## src/rtl/pcpi_div_dispatch.sv

```systemverilog
// Front end of the PCPI divider: decodes RV32M DIV/DIVU/REM/REMU, drives the divider handshake,
// and returns its result to the core. Defining DIV_CACHE_EN adds a last-result cache.
module pcpi_div_dispatch #(
  parameter int unsigned TIMEOUT_CYCLES = 64,
  parameter int unsigned CNT_W          = 7
) (
  input  logic        clk,
  input  logic        reset,
  input  logic        pcpi_valid,
  input  logic [31:0] pcpi_insn,
  input  logic [31:0] pcpi_rs1,
  input  logic [31:0] pcpi_rs2,
  output logic        pcpi_wr,
  output logic [31:0] pcpi_rd,
  output logic        pcpi_wait,
  output logic        pcpi_ready,
  output logic        div_valid,
  output logic [31:0] div_insn,
  output logic [31:0] div_rs1,
  output logic [31:0] div_rs2,
  input  logic        div_ready,
  input  logic [31:0] div_rd,
  output logic        err_timeout
);

  typedef enum logic [1:0] {
    IDLE  = 2'd0,
    ISSUE = 2'd1,
    RESP  = 2'd2,
    DRAIN = 2'd3
  } state_t;

  localparam bit               TIMEOUT_EN = (TIMEOUT_CYCLES != 32'd0);
  localparam logic [CNT_W-1:0] CNT_LAST   = CNT_W'(TIMEOUT_CYCLES - 32'd1);
  localparam logic [CNT_W-1:0] CNT_ONE    = CNT_W'(1);

  state_t           state;
  logic [CNT_W-1:0] cnt;
  logic             aborted;
  logic             is_div;
  logic             timeout_hit;
  logic             issue_ok;
  logic             issue_timeout;
  logic             cache_hit;
  logic [31:0]      cache_result;

  assign is_div = (pcpi_insn[6:0] == 7'b0110011) && (pcpi_insn[31:25] == 7'b0000001) &&
                  pcpi_insn[14];
  assign timeout_hit = TIMEOUT_EN && (cnt == CNT_LAST);

  // Completion qualifiers for the divider handshake; div_ready outranks the timeout
  always_comb begin
    issue_ok      = 1'b0;
    issue_timeout = 1'b0;
    if (state == ISSUE) begin
      issue_ok      = div_ready && pcpi_valid && !aborted;
      issue_timeout = !div_ready && timeout_hit;
    end else begin
      issue_ok      = 1'b0;
      issue_timeout = 1'b0;
    end
  end

`ifdef DIV_CACHE_EN
  logic        cache_valid;
  logic [31:0] cache_rs1;
  logic [31:0] cache_rs2;
  logic [2:0]  cache_f3;
  logic [31:0] cache_res;

  // Last-result cache: refilled by every delivered divider result, dropped on timeout
  always_ff @(posedge clk) begin
    if (reset) begin
      cache_valid <= 1'b0;
      cache_rs1   <= 32'd0;
      cache_rs2   <= 32'd0;
      cache_f3    <= 3'd0;
      cache_res   <= 32'd0;
    end else if (issue_ok) begin
      cache_valid <= 1'b1;
      cache_rs1   <= div_rs1;
      cache_rs2   <= div_rs2;
      cache_f3    <= div_insn[14:12];
      cache_res   <= div_rd;
    end else if (issue_timeout) begin
      cache_valid <= 1'b0;
    end else begin
      cache_valid <= cache_valid;
    end
  end

  // Key match against the request currently on the bus
  always_comb begin
    cache_hit    = cache_valid && (cache_rs1 == pcpi_rs1) && (cache_rs2 == pcpi_rs2) &&
                   (cache_f3 == pcpi_insn[14:12]);
    cache_result = cache_res;
  end
`else
  // No cache in this build
  always_comb begin
    cache_hit    = 1'b0;
    cache_result = 32'd0;
  end
`endif

  // Dispatch FSM with registered handshake outputs
  always_ff @(posedge clk) begin
    if (reset) begin
      state       <= IDLE;
      cnt         <= '0;
      aborted     <= 1'b0;
      pcpi_wr     <= 1'b0;
      pcpi_rd     <= 32'd0;
      pcpi_wait   <= 1'b0;
      pcpi_ready  <= 1'b0;
      div_valid   <= 1'b0;
      div_insn    <= 32'd0;
      div_rs1     <= 32'd0;
      div_rs2     <= 32'd0;
      err_timeout <= 1'b0;
    end else begin
      pcpi_ready  <= 1'b0;
      pcpi_wr     <= 1'b0;
      err_timeout <= 1'b0;
      case (state)
        IDLE: begin
          if (pcpi_valid && is_div) begin
            div_insn <= pcpi_insn;
            div_rs1  <= pcpi_rs1;
            div_rs2  <= pcpi_rs2;
            cnt      <= '0;
            aborted  <= 1'b0;
            if (cache_hit) begin
              state      <= RESP;
              pcpi_ready <= 1'b1;
              pcpi_wr    <= 1'b1;
              pcpi_rd    <= cache_result;
            end else begin
              state     <= ISSUE;
              div_valid <= 1'b1;
              pcpi_wait <= 1'b1;
            end
          end
        end
        ISSUE: begin
          cnt <= cnt + CNT_ONE;
          if (!pcpi_valid) begin
            aborted <= 1'b1;
          end
          if (div_ready) begin
            div_valid <= 1'b0;
            pcpi_wait <= 1'b0;
            if (issue_ok) begin
              state      <= RESP;
              pcpi_ready <= 1'b1;
              pcpi_wr    <= 1'b1;
              pcpi_rd    <= div_rd;
            end else begin
              // Core withdrew: the divider still finishes but its result is dropped
              state <= DRAIN;
            end
          end else if (issue_timeout) begin
            err_timeout <= 1'b1;
            div_valid   <= 1'b0;
            pcpi_wait   <= 1'b0;
            state       <= IDLE;
          end
        end
        RESP:    state <= DRAIN;
        DRAIN:   state <= IDLE;
        default: state <= IDLE;
      endcase
    end
  end

endmodule

```

## config.mk

```make
export PLATFORM = asap7
export DESIGN_NAME = pcpi_div_dispatch
export DESIGN_NICKNAME = d
export VERILOG_FILES = /design/src/rtl/pcpi_div_dispatch.sv
export SDC_FILE = /design/constraint.sdc
export NUM_CORES = 1
export LEC_CHECK = 0
export BUFFER_PORTS_ARGS = -buffer_cell BUFx2_ASAP7_75t_R
export CAP_MARGIN = 20
export CORE_UTILIZATION = 45
export CORNER = WC
export DETAILED_ROUTE_END_ITERATION = 6
export GPL_TIMING_DRIVEN = 0
export PLACE_DENSITY = 0.81
export SYNTH_ARGS = -nofsm -noshare
export SYNTH_HDL_FRONTEND = slang
export SYNTH_SLANG_ARGS = --single-unit
```

## constraint.sdc

```tcl
# times in ps, capacitances in fF
create_clock -name clk -period 570 [get_ports clk]
set_input_delay 57 -clock clk [delete_from_list [all_inputs] [get_ports clk]]
set_output_delay 57 -clock clk [all_outputs]
set_load 0.5 [all_outputs]
```

# Word level (Yosys, flattened, before mapping)
# Cells that the tools add are included.
# word_totals
ramBits	0
out_inout_bits	133
rom_bits	0
latchBits	0
inputBits	132
regBits	141
elab_cells	58
memories	0
# op_classes
eq_ne	9
magnitude_cmp	0
n_addsub	1
bitwise_logic	2
shifts	0
n_mux	18
multipliers	0
reduce_logical	18
div_mod_pow	0
# ops
op	count
equality test 7 x 6 -> 1 bit (second input constant)	2
one-hot mux 7 bit (2 select lines)	1
two-way mux 1 bit	10
AND reduction 3 bit	3
one-hot mux 2 bit (4 select lines)	1
adder 7 x 1 -> 7 bit (second input constant)	1
equality test 7 x 1 -> 1 bit (second input constant)	1
two-way mux 7 bit	1
logical AND 1 bit	6
two-way mux 2 bit	3
AND reduction 2 bit	3
OR reduction 3 bit	2
equality test 2 bit (second input constant)	2
!= test 2 bit (second input constant)	2
one-hot mux 1 bit (2 select lines)	2
!= test 3 bit (second input constant)	1
equality test 2 x 1 -> 1 bit (second input constant)	1
logical NOT 1 bit	2
logical NOT 2 bit	1
NOT 1 bit	2
nonzero test 2 bit	1

# Longest topological paths before layout
# logic_depth
word_depth	6
depth_mapped	7
mapped_depth_nobuf	4

# Worst setup path before layout
# OpenSTA, ideal clock, no wires.
# synth_timing
path_kind	reg-to-reg
startpoint	register state[1]
endpoint	register pcpi_rd[10]
stages_incl_launch_ff	8
path_buffers	3
synth_period_minus_slack_ps	424.9
path_slack_ps	145.1
t_arrival_ps	397.3
setup_time_ps	27.6
path_cell_list	DFFHQNx1 INVx1 OR4x1 BUFx2 BUFx2 NAND2x1 OA211x2 BUFx2
# synth_via
elab_chain_len	3
# synth_rtl
item	line	source
start, declared	37	state_t state;
start signal, assigned	109	state <= IDLE;
start signal, assigned	134	state <= RESP;
start signal, assigned	139	state <= ISSUE;
equality test 2 x 1 -> 1 bit (*)	55, 125	
two-way mux 1 bit	55	if (state == ISSUE) begin
AND reduction 3 bit (no source line) (*)	n/a	
end signal, assigned	137	pcpi_rd <= cache_result;
end signal, assigned	157	pcpi_rd <= div_rd;
end, declared	14	output logic [31:0] pcpi_rd,
# Mark *: on every way between the ends. The rest lies on a longest branch, timed or not.
# A chain may end at the register's enable or synchronous reset.

# Worst setup path in the final report
# layout_timing
startpoint	register state[1]
endpoint	register pcpi_rd[14]
# Same word-level chain as after synthesis.

==> results_dict.tcl <==
set metrics [dict create \
    run_status "completed" \
    crit_fanout 10 \
    timing.critical_path.required_ps 672 \
    vias 8166 \
    buffer_ports.inserted 264 \
    m3WireLength_um 1034 \
    fin_util 0.6022 \
    cp.arrival_ps 570 \
    drt-initial-drc-count 174 \
    timing.critical_path.slowest_cell_delay_ps 95 \
    worst_slew_margin_rel 0.6662 \
    grt_overflow_total 0 \
    avgSynthCellArea_um2 0.1220 \
    routedLengthm2_um 880 \
    synthesis.instances 789 \
    grt.total_usage 0.1029 \
    path_common_cell "BUFx2_ASAP7_75t_R" \
    synth_nets 921 \
    wl_m4_um 318 \
    grt_start_max_net_pins 17 \
    power_mw 0.5108 \
    cp-start-kind "flop" \
    clock_path_buffers 2 \
    hp-class "in2reg" \
    path_class "reg2reg" \
    finalNonFillerCells 1194 \
    slowest_stage "DFFHQNx1_ASAP7_75t_R" \
    die_ht_um 16.62 \
    syn_area_um2 96.23 \
    drtAntennaViolNets 0 \
    cts_resized 0 \
    synth_seq_area_share 0.4273 \
    count_of_antenna_diodes_in_the_layout 0 \
    ys.warnings.count 1 \
    drive_gt1_frac 0.5800 \
    clkTransAtPathRegs_ps 24 \
    p_per_area_nw_per_um2 4065 \
    max_ir_drop_vdd_uv 2089 \
    ios 265 \
    firstDrtPassIters 6 \
    setup-tns-final_ps 0 \
    vias_per_cell 6.839 \
    first_global_vias 7331 \
    setup_viol_count_final 0 \
    leak_pwr_nw 1985 \
    cts_made_buffers 17 \
    fillerInstances 1092 \
    routed_len_inst_um 1.987 \
    synth_seq_cells 141 \
    drc_errors 0 \
    period_share 0.8223 \
    cp_capture_type "flop" \
    multi_input_area_um2 33.71 \
    drt_wl_total_um 2372 \
    final.min_clock_period_ps 468.7 \
    core_region_area_um2 208.6 \
    unrepaired_setup_endpoints_after_global_routing "false" \
    design.final.nets 1207 \
    die_area_um2 276.3 \
    timing.critical_path.cells "INVx1 > OR4x1 > BUFx2 > BUFx2 > NAND2x1 > OA211x2 > BUFx2" \
    synthDistinctLibCells 25 \
    chipWidth_um 16.62 \
    clkSinkCount 141 \
    initial_standard_cell_utilization_of_the_core 0.4612 \
    final_design_area_no_fill_um2 125.7 \
    dpl.cell_count 1159 \
    final_max_slew_viol_count 0 \
    final_common_cell "BUFx2_ASAP7_75t_R" \
    mostFrequentLayoutCells "BUFx2_ASAP7_75t_R (414), INVx1_ASAP7_75t_R (147), DFFHQNx1_ASAP7_75t_R (141)" \
    max_slew.worst_pin.slew_ps 106.8 \
    worst_skew_pair.late_latency_ps 123 \
    placement.cell_area_um2 118.6 \
    max_freq_mhz 2134 \
    cts.htree.levels 4 \
    finClkSkew_ps 8.336 \
    place_congestion 0.5561 \
    hpwlAfterDp_um 1803 \
    syn_to_final_growth_pct 30.58 \
    area.sequential_um2 41.12 \
    hold_viol_final 0 \
    cts_tree "done" \
    max_cap_viol_count 0 \
    floorplan.rows 53 \
    grt_pass1_wl_um 3691 \
    root_buffer "BUFx4_ASAP7_75t_R" \
]
## synth_stat cells
cell                  count  share of area
AND4x1_ASAP7_75t_R        2         0.0021
BUFx2_ASAP7_75t_R       147           0.11
AND2x2_ASAP7_75t_R        3         0.0027
OAI21x1_ASAP7_75t_R       3         0.0036
NOR3x1_ASAP7_75t_R        1         0.0017
NOR2x1_ASAP7_75t_R        5         0.0045
NAND2x1_ASAP7_75t_R      39          0.035
INVx1_ASAP7_75t_R       147          0.067
BUFx4f_ASAP7_75t_R        3         0.0036
AO221x1_ASAP7_75t_R       1         0.0015
OA21x2_ASAP7_75t_R       11          0.012
AO32x1_ASAP7_75t_R        1         0.0012
OR4x1_ASAP7_75t_R         8         0.0085
OR5x1_ASAP7_75t_R        82          0.099
BUFx6f_ASAP7_75t_R        1         0.0015
OR2x2_ASAP7_75t_R         1        0.00091
AND3x1_ASAP7_75t_R       13          0.012
AOI21x1_ASAP7_75t_R       1         0.0012
AO21x1_ASAP7_75t_R        5         0.0045
DFFHQNx1_ASAP7_75t_R    141           0.43
OR3x1_ASAP7_75t_R         5         0.0045
OA31x2_ASAP7_75t_R        2         0.0045
OA211x2_ASAP7_75t_R     121           0.15
AND5x1_ASAP7_75t_R        3         0.0036
BUFx3_ASAP7_75t_R        43          0.039
## power by group
part	total (mW)	leakage (nW)	switching (mW)	internal [mW]
clock	0.257	123	0.107	0.150
sequential	0.231	352	0.00000204	0.231
combinational	0.0229	1510	0.00968	0.0117
total	0.511	1990	0.117	0.392
## critical path: cells and delay by family (launching register included)
kind                   cells  cell delay (ps)
AO/OA/AOI/OAI              1               41
AND/OR/NAND/NOR            2              100
buffers and inverters      4              208
flip-flops                 1               95
## metal layers
metal | share of wire | vias to the layer above | track usage
M6 | 0 | 0 | 0
M5 | 0.059 | 0 | 0.04195
M2 | 0.37 | 4176 | 0.2324
M1 | - | 3175 | -
M3 | 0.44 | 652 | 0.1840
M7 | 0 | - | 0
M4 | 0.13 | 163 | 0.05023
## registers in the layout, summed over array words and instances (netlist names)
register,flops
err_timeout,1
state,2
cnt,7
div_valid,1
div_rs2,32
pcpi_ready,1
div_insn,32
pcpi_rd,32
div_rs1,32
aborted,1
## logic make-up (layout without fill, tap and decap cells)
group	count (synthesis)	count (layout)	synth area share
flops	141	141	0.4273
simple gates	162	162	0.1753
compound gates	145	145	0.1750
buf+inv	341	640	0.2224
## layout make-up
cell class,instances,share of cell area
inverters,147,0.05117
clock buffers,20,0.03725
plain buffers,194,0.1192
well taps,106,0.02460
repair buffers,267,0.1549
clock inverters,12,0.01741
multi-input cells,307,0.2683
flip-flops and latches,141,0.3272
## stage by stage
step,setup WS [ps],hold WS [ps]
floorplan,145.1,52.35
global placement,55.54,87.54
detailed placement,54.36,87.79
CTS,99.01,1.006
global route,78.43,0.6270
finish,101.3,3.733
## what timing repair did
action / CTS / global route
setup buffers: 0 / 0
hold buffers: 3 / 0
endpoints found under the hold margin: 3 / 0
## final timing paths
check | to | from | cells past startpoint | slack [ps]
setup / recovery | pcpi_rd[14] | state[1] | 7 | 101
hold / removal | cnt[4] | reset | 4 | 4
setup reg to reg | pcpi_rd[14] | state[1] | 7 | 101
hold reg to reg | div_insn[29] | div_insn[29] | 2 | 89
(Power assumes the default switching activity.)
